### config.mk
export PLATFORM = ihp-sg13g2
export DESIGN_NAME = fetch_unit_flat
export DESIGN_NICKNAME = d
export VERILOG_FILES = /design/src/rtl/fetch_unit_if.sv /design/src/rtl/fetch_unit.sv /design/src/flat_wrapper.sv
export SDC_FILE = /design/constraint.sdc
export NUM_CORES = 1
export LEC_CHECK = 0
export BUFFER_PORTS_ARGS = -buffer_cell sg13g2_buf_4
export CELL_PAD_IN_SITES_DETAIL_PLACEMENT = 0
export CELL_PAD_IN_SITES_GLOBAL_PLACEMENT = 2
export CORE_ASPECT_RATIO = 1.25
export CORE_MARGIN = 20
export CORE_UTILIZATION = 38
export DETAILED_ROUTE_END_ITERATION = 10
export HOLD_SLACK_MARGIN = 0.03
export PLACE_DENSITY = 0.88
export SYNTH_ARGS = -nofsm -noshare
export SYNTH_HDL_FRONTEND = slang
export SYNTH_SLANG_ARGS = --single-unit
### constraint.sdc
create_clock -name CLK -period 2.5 [get_ports CLK]
set_clock_uncertainty 0.15 [all_clocks]
set_input_delay 0.625 -clock CLK [delete_from_list [all_inputs] [get_ports CLK]]
set_output_delay 0.625 -clock CLK [all_outputs]
set_load 0.01 [all_outputs]
### src/rtl/fetch_unit_if.sv
// Bundle of the fetch stage's external signals. It carries the instruction
// memory port and the decode-side port.
//   slave  : the view used by fetch_unit. It receives ihit/imemload and
//            stall/redirect/redirect_pc/halt. It drives imemREN/imemaddr and
//            instr/instr_valid/npc/halted/icount.
//   master : the view used by the environment (memory + control unit).
interface fetch_unit_if;
  logic        ihit;
  logic [31:0] imemload;
  logic        imemREN;
  logic [31:0] imemaddr;
  logic        stall;
  logic        redirect;
  logic [31:0] redirect_pc;
  logic        halt;
  logic [31:0] instr;
  logic        instr_valid;
  logic [31:0] npc;
  logic        halted;
  logic [31:0] icount;

  modport slave (
    input  ihit, imemload, stall, redirect, redirect_pc, halt,
    output imemREN, imemaddr, instr, instr_valid, npc, halted, icount
  );

  modport master (
    output ihit, imemload, stall, redirect, redirect_pc, halt,
    input  imemREN, imemaddr, instr, instr_valid, npc, halted, icount
  );
endinterface

### src/rtl/fetch_unit.sv
// Instruction fetch stage. It owns the PC and issues word reads to
// instruction memory. It holds one fetched word in a single-entry buffer for
// the control unit. It follows redirects, stops on a consumed HALT, and
// counts consumed instructions.
// Ports:
//   CLK   rising-edge clock
//   nRST  asynchronous active-low reset
//   bus   fetch_unit_if.slave. It carries these signals:
//         - imem side: ihit, imemload, imemREN, imemaddr
//         - decode side: stall, redirect, redirect_pc, halt, instr,
//           instr_valid, npc, halted, icount
module fetch_unit #(
  parameter logic [31:0] PC_INIT = 32'h0000_0000
) (
  input  logic            CLK,
  input  logic            nRST,
  fetch_unit_if.slave     bus
);

  typedef enum logic [1:0] {
    FETCH  = 2'd0,
    VALID  = 2'd1,
    HALTED = 2'd2
  } state_t;

  state_t      state_q, state_d;
  logic [31:0] pc_q, pc_d;
  logic [31:0] instr_q, instr_d;
  logic [31:0] instr_pc_q, instr_pc_d;
  logic [31:0] icount_q, icount_d;
  logic        consume;
  logic [31:0] redirect_pc_aligned;

  // The low two bits of a redirect target are not meaningful for word fetch.
  assign redirect_pc_aligned = bus.redirect_pc & 32'hFFFF_FFFC;

  // The buffered word is handed over whenever it is live and not stalled.
  // This is true even when a redirect or halt happens on the same edge.
  assign consume = (state_q == VALID) && !bus.stall;

  always_comb begin
    state_d    = state_q;
    pc_d       = pc_q;
    instr_d    = instr_q;
    instr_pc_d = instr_pc_q;
    icount_d   = icount_q;

    if (consume) begin
      icount_d = icount_q + 32'd1;
    end

    unique case (state_q)
      FETCH: begin
        // A redirect wins over a same-cycle hit. The returned word belongs to
        // the old path, so it is dropped.
        if (bus.redirect) begin
          pc_d = redirect_pc_aligned;
        end else if (bus.ihit) begin
          instr_d    = bus.imemload;
          instr_pc_d = pc_q;
          pc_d       = pc_q + 32'd4;
          state_d    = VALID;
        end
      end
      VALID: begin
        if (consume && bus.halt) begin
          state_d = HALTED;
        end else if (bus.redirect) begin
          pc_d    = redirect_pc_aligned;
          state_d = FETCH;
        end else if (!bus.stall) begin
          if (bus.ihit) begin
            instr_d    = bus.imemload;
            instr_pc_d = pc_q;
            pc_d       = pc_q + 32'd4;
          end else begin
            state_d = FETCH;
          end
        end
      end
      HALTED: begin
        // Only reset leaves HALTED.
      end
      default: begin
        state_d = FETCH;
      end
    endcase
  end

  always_ff @(posedge CLK or negedge nRST) begin
    if (!nRST) begin
      state_q    <= FETCH;
      pc_q       <= PC_INIT;
      instr_q    <= 32'd0;
      instr_pc_q <= 32'd0;
      icount_q   <= 32'd0;
    end else begin
      state_q    <= state_d;
      pc_q       <= pc_d;
      instr_q    <= instr_d;
      instr_pc_q <= instr_pc_d;
      icount_q   <= icount_d;
    end
  end

  // A stalled VALID state requests nothing, because a returned word would
  // have nowhere to go.
  assign bus.imemREN     = (state_q == FETCH) || ((state_q == VALID) && !bus.stall);
  assign bus.imemaddr    = pc_q;
  assign bus.instr       = instr_q;
  assign bus.instr_valid = (state_q == VALID);
  assign bus.npc         = instr_pc_q + 32'd4;
  assign bus.halted      = (state_q == HALTED);
  assign bus.icount      = icount_q;

endmodule

### src/flat_wrapper.sv
// flat-port wrapper written by rule: the top's interface ports become plain ports
module fetch_unit_flat 
#(
  parameter logic [31:0] PC_INIT = 32'h0000_0000
)
  (CLK, nRST, bus_ihit, bus_imemload, bus_stall, bus_redirect, bus_redirect_pc, bus_halt, bus_imemREN, bus_imemaddr, bus_instr, bus_instr_valid, bus_npc, bus_halted, bus_icount);
  fetch_unit_if bus_i ();
  input  logic CLK;
  input  logic nRST;
  input wire logic [$bits(bus_i.ihit)-1:0] bus_ihit;
  input wire logic [$bits(bus_i.imemload)-1:0] bus_imemload;
  input wire logic [$bits(bus_i.stall)-1:0] bus_stall;
  input wire logic [$bits(bus_i.redirect)-1:0] bus_redirect;
  input wire logic [$bits(bus_i.redirect_pc)-1:0] bus_redirect_pc;
  input wire logic [$bits(bus_i.halt)-1:0] bus_halt;
  output wire logic [$bits(bus_i.imemREN)-1:0] bus_imemREN;
  output wire logic [$bits(bus_i.imemaddr)-1:0] bus_imemaddr;
  output wire logic [$bits(bus_i.instr)-1:0] bus_instr;
  output wire logic [$bits(bus_i.instr_valid)-1:0] bus_instr_valid;
  output wire logic [$bits(bus_i.npc)-1:0] bus_npc;
  output wire logic [$bits(bus_i.halted)-1:0] bus_halted;
  output wire logic [$bits(bus_i.icount)-1:0] bus_icount;
  assign bus_i.ihit = bus_ihit;
  assign bus_i.imemload = bus_imemload;
  assign bus_i.stall = bus_stall;
  assign bus_i.redirect = bus_redirect;
  assign bus_i.redirect_pc = bus_redirect_pc;
  assign bus_i.halt = bus_halt;
  assign bus_imemREN = bus_i.imemREN;
  assign bus_imemaddr = bus_i.imemaddr;
  assign bus_instr = bus_i.instr;
  assign bus_instr_valid = bus_i.instr_valid;
  assign bus_npc = bus_i.npc;
  assign bus_halted = bus_i.halted;
  assign bus_icount = bus_i.icount;
  fetch_unit #(.PC_INIT(PC_INIT)) u_core (.CLK(CLK), .nRST(nRST), .bus(bus_i));
endmodule
==> results.cfg, run 1 <==
[sta]
rsz0062_at_grt = no
drv_fanout = 1
tns_ps = 0
worst_slack_ps = 139.5
clock.fmax_mhz = 423.6
setup_viol = 0
finalCritPeriodShare_pct = 94.42
slew_violations = 0
hold_viol = 0
slew_headroom_pct = 81.94
max_slew.worst_pin.slew_ps = 452.8
min_period_ps = 2361

[final_layout]
final_layout_size_suffix_gt1_share_pct = 29.70
multi_input_area_sq_um = 4906
seq_area_sq_um = 6180
stdcell_area_sq_um = 16220
fin_cells = 926
n_antenna_cell = 0
num-nets-final = 996
nFillCells = 1653
area_growth_pct = 37.70

[critical_path]
cp_cell_sequence = nand4_1 > nor3_2 > nor2b_2 > nand3_1 > xnor2_1 > buf_4
crit_path_max_fanout = 6
critPathTopFamily = simple AND/OR/NAND/NOR gates
slowest_stage = nor3_2
regToRegStartpoint = u_core.bus.imemaddr[5]$_DFFE_PN0P_
r2r_cells = 6
crit_path_end_kind = output port
crit_path_max_incr_delay_ps = 230
crit_arrival_ps = 1590
worstPathRequired_ps = 1730
start_kind = flip-flop
critPathKind = reg2out
cp_num_buf_inv = 1
r2r_end = u_core.bus.imemaddr[26]$_DFFE_PN0P_
r2r_setup_slack_ps = 690

[routing]
routed_wl_mm = 28.60
drc = 0
vias_per_cell = 6.012
vias = 5567
final_antenna_net_count = 0
drt-pass1-iter-count = 4
wl_per_cell_um = 30.89
drtIter0Drc = 314

[power]
powerDensity_nw_per_um2 = 515.1
p_leak_uw = 1.010
pwr-share-comb_pct = 21.8
switching_share_pct = 23.46
pwr-share-seq_pct = 46.5
p_sw_uw = 1960
clkPwrFrac_pct = 31.7
p_int_uw = 6393
ir_worst_vdd_mv = 13.04

[floorplanning]
fp.dieW_um = 197.5
taps = 0
row_count = 51
pin_count = 201
dieArea_sq_um = 46760
die_height_um = 236.8
core_area_sq_um = 30260
initial_core_util_pct = 38.92

[clock_tree]
cts_sinks = 126
cts.clk_slew.worst_paths_ps = 30
cts_buffer_depth = 3
cts_buffers = 49
cts_max_level = 5
root_buffer = buf_8
tritoncts = done
clkLatencyLatePin_ps = 360

[logic_synthesis]
synth_area_leaders = dfrbpq_1, mux2_1, xnor2_1
netlist.area_leader.share_pct = 52.41
yosysSeqAreaShare_pct = 52.41
synth_area_sq_um = 11780
ys_types = 35
postSynth.topFlopCell = dfrbpq_1
synth_common_cells = dfrbpq_1, o21ai_1, nand2_1
synth_warnings = 1
syn_area_per_cell_sq_um = 18.09
syn-instance-count = 651
synth-seq-cells = 126
yosysMostFrequentCell = dfrbpq_1
yosysTopAreaCell = dfrbpq_1

[global_route]
antenna_found_initial = 0
grt_max_degree = 17
gr-total-overflow = 0
grt_usage_pct = 8.117
grt_pass1_wl_mm = 42.90
grt_pass1_vias = 5896

[worst_hold_path]
whs_endpoint = u_core.bus.icount[31]$_DFFE_PN0P_
worstHoldStart = u_core.bus.icount[31]$_DFFE_PN0P_
hold_path.class = reg2reg
whs_path_depth = 1

[place]
dp_slack_ps = 339.7
port_buffers = 194
gp_congestion = 0.5609
post_dp_cell_area_sq_um = 14600
place_inst = 862
dp.final_hpwl_mm = 23.20

[job]
maxCapViolCount = 0

[run_status]
violations = max-fanout violations
status = complete, but fails checks
## registers in the layout, summed over array words and instances (netlist names)
signal,count
u_core.bus.icount,32
u_core.state_q,2
u_core.bus.instr,32
u_core.bus.imemaddr,30
u_core.instr_pc_q,30
## power groups by stage
stage	registers, uW	logic [uW]	clock network [uW]
2_1_floorplan	3840	799	0
3_3_place_gp	3870	1810	0
3_5_place_dp	3900	1830	0
4_1_cts	3890	1840	2670
5_1_grt	3950	1980	2770
6_report	3880	1820	2650
## worst max-delay path by stage
stage	startpoint	end	cells past startpoint
after CTS	u_core.instr_pc_q[4]$_DFFE_PN0P_	bus_npc[31]	6
final	u_core.instr_pc_q[3]$_DFFE_PN0P_	bus_npc[24]	6
after global routing	u_core.instr_pc_q[3]$_DFFE_PN0P_	bus_npc[23]	6
after detailed placement	u_core.instr_pc_q[4]$_DFFE_PN0P_	bus_npc[29]	6
after global placement	u_core.instr_pc_q[4]$_DFFE_PN0P_	bus_npc[29]	6
after floorplan	u_core.instr_pc_q[2]$_DFFE_PN0P_	bus_npc[21]	6
## cell usage in the layout (no fill, tap or decap), types with 6 or more instances in the layout
master	count
a21o_1	11
a21oi_1	20
a221oi_1	7
a22oi_1	15
and2_1	13
and3_1	11
and4_1	6
buf_1	61
buf_16	16
buf_2	11
buf_4	194
buf_8	33
dfrbpq_1	122
inv_1	44
mux2_1	42
nand2_1	47
nand2b_1	7
nand3_1	33
nand4_1	18
nor2_1	36
nor2b_1	6
nor3_1	14
nor3_2	9
nor4_1	9
o21ai_1	57
xnor2_1	41
xor2_1	20
## logic make-up (layout without fill, tap and decap cells)
family | after synthesis | count (layout) | synth area share, %
muxes | 42 | 42 | 6.471
other | 1 | 4 | 0.06163
and+or+nand+nor | 223 | 223 | 18.18
DFF | 126 | 126 | 52.41
xor gates and xnor gates | 61 | 61 | 7.518
AOI/OAI and AO/OA | 111 | 111 | 9.486
buffers and inverters | 87 | 359 | 5.870
## what timing repair did
action | CTS | global route
endpoints found under the setup margin | 4 | 12
pin swaps | 3 | 8
hold buffers | 0 | 0
gates cloned | 0 | 0
gates resized for setup | 0 | 4
setup buffers | 4 | 9
## metal layers
| layer | up-vias | global-route usage [%] | wire length [um] | part of all wire [%] |
|---|---|---|---|---|
| Metal1 | 2893 | - | - | - |
| Metal2 | 2602 | 20.59 | 15480 | 54 |
| Metal3 | 72 | 12.64 | 12720 | 44 |
| Metal4 | 0 | 0.2117 | 407 | 1.4 |
| Metal5 | - | 0 | 0 | 0 |
## cell type report
class,instances,share of cell area (%)
Timing Repair Buffer,266,20.71
Clock buffer,49,9.275
Inverter,42,1.410
Clock inverter,2,0.06713
Sequential cell,126,38.11
Multi-Input combinational cell,437,30.25
Tie cell,4,0.1790
## stage by stage
stage	utilization (%)	hold slack (ps)	total power [uW]
final	53.59	141.5	8354
after global routing	53.59	154.9	8701
after CTS	53.35	139.6	8404
after detailed placement	48.23	125.7	5733
after global placement	48.23	123.3	5681
after floorplan	-	130.9	4636
(Power assumes the default switching activity.)
==> inputs of run 2 (changes only) <==
Settings changed: SETUP_SLACK_MARGIN from default to 0.4.
==> results.cfg, run 2 (synthesis gave the netlist of run 1 again) <==
[power]
p_total_uw = 8428
ir_worst_vdd_mv = 14.99
powerDensity_nw_per_um2 = 510.4
p_leak_uw = 0.9980

[sta]
hold_ws_ps = 141.3
setup_viol = 0
min_period_ps = 2348
slew_headroom_pct = 81.94
hold_viol = 0
finalCritPeriodShare_pct = 93.93
tns_ps = 0
max_slew.worst_pin.slew_ps = 452.8
slew_violations = 0
rsz0062_at_grt = yes
drv_fanout = 1
clock.fmax_mhz = 425.9

[clock_tree]
cts_buffers = 49
hold_buffers = 0
cts_sinks = 126
cts_buffer_depth = 3
clkLatencyLatePin_ps = 360
tritoncts = done
cts.clk_slew.worst_paths_ps = 30
cts_max_level = 5
root_buffer = buf_8

[place]
post_dp_cell_area_sq_um = 14600
dp.final_hpwl_mm = 23.20
gp_congestion = 0.5609
port_buffers = 194

[final_layout]
final_layout_size_suffix_gt1_share_pct = 30.99
stdcell_area_sq_um = 16510
fin_util_pct = 54.57
final_cell_mix = buf_4, dfrbpq_1, buf_1, o21ai_1, inv_1
nFillCells = 1629
area_growth_pct = 40.21
layout_commonest_cell = buf_4
num-nets-final = 1025
n_antenna_cell = 0

[critical_path]
r2r_setup_slack_ps = 690
r2r_end = u_core.bus.imemaddr[26]$_DFFE_PN0P_
r2r_cells = 6
worstPathRequired_ps = 1730
start_kind = flip-flop
crit_path_end_kind = output port
critPathKind = reg2out
crit_path_max_fanout = 6
regToRegStartpoint = u_core.bus.imemaddr[5]$_DFFE_PN0P_
crit_arrival_ps = 1570

[routing]
wl_per_cell_um = 30.43
drt-pass1-iter-count = 4
metal3_length_mm = 12.81
metal4_length_um = 434
final_antenna_net_count = 0
drtIter0Drc = 267
wl_metal2_mm = 15.81
drc = 0
vias_per_cell = 5.927
routed_wl_mm = 29.06
dr.max_layer_used = Metal4
vias = 5660

[global_route]
grt_pass1_vias = 6005
antenna_found_initial = 0
grt_max_degree = 17
grt_pass1_wl_mm = 43.73
gr-total-overflow = 0
grt_usage_pct = 8.261

[floorplanning]
dieArea_sq_um = 46760
core_area_sq_um = 30260
fp.dieW_um = 197.5
taps = 0
die_height_um = 236.8
initial_core_util_pct = 38.92
pin_count = 201
row_count = 51

[run_status]
status = complete, but fails checks
violations = max-fanout violations

[worst_hold_path]
whs_endpoint = u_core.bus.icount[31]$_DFFE_PN0P_
worstHoldStart = u_core.bus.icount[31]$_DFFE_PN0P_
whs_path_depth = 1
hold_path.class = reg2reg

[job]
maxCapViolCount = 0
[run 2: how the worst max path moves through the flow]
stage	endpoint	start	cells past startpoint	slack, ps
3_3_place_gp	bus_npc[29]	u_core.instr_pc_q[4]$_DFFE_PN0P_	6	380
4_1_cts	bus_npc[29]	u_core.instr_pc_q[3]$_DFFE_PN0P_	8	130
3_5_place_dp	bus_npc[29]	u_core.instr_pc_q[4]$_DFFE_PN0P_	6	340
6_report	bus_npc[24]	u_core.instr_pc_q[5]$_DFFE_PN0P_	7	150
5_1_grt	bus_npc[29]	u_core.instr_pc_q[3]$_DFFE_PN0P_	8	30
2_1_floorplan	bus_npc[21]	u_core.instr_pc_q[2]$_DFFE_PN0P_	6	660
[run 2: critical path, cell delays in order (launching register included)]
cell      delay, ps
dfrbpq_2        190
buf_2            80
nand4_1         170
nor3_2          210
nor2b_2         210
nand3_1         110
xnor2_1         130
buf_4           130
[run 2: per-layer routing]
layer	GRT usage (%)	vias up
Metal2	21.09	2647
Metal1	-	2950
Metal4	0.2117	0
Metal5	0	-
Metal3	12.76	63
[run 2: what timing repair did]
item	CTS	global route
endpoints found under the hold margin	0	0
resized for setup	22	4
setup buffers	34	8
pin swaps	25	13
setup endpoints to repair	22	24
[run 2: power by group]
group | internal [uW] | switching [uW]
clock | 1890 | 753
sequential | 3500 | 370
combinational | 1040 | 863
total | 6440 | 1990
[run 2: layout make-up]
cell class	count	area [sq um]	share of cell area (%)
clock buffers	49	1504	9.109
inverters	42	228.6	1.384
multi-input cells	437	4933	29.88
flip-flops and latches	126	6193	37.50
clock inverters	2	10.89	0.06593
tie cells	4	29.03	0.1758
repair buffers	295	3614	21.89
[run 2: per-stage QoR]
step                      instances  worst slack (ps)
after floorplan                 654             660.8
after global placement          862             380.1
after detailed placement        862             339.7
after CTS                       947             133.3
after global routing            955             25.10
final                           955             151.8
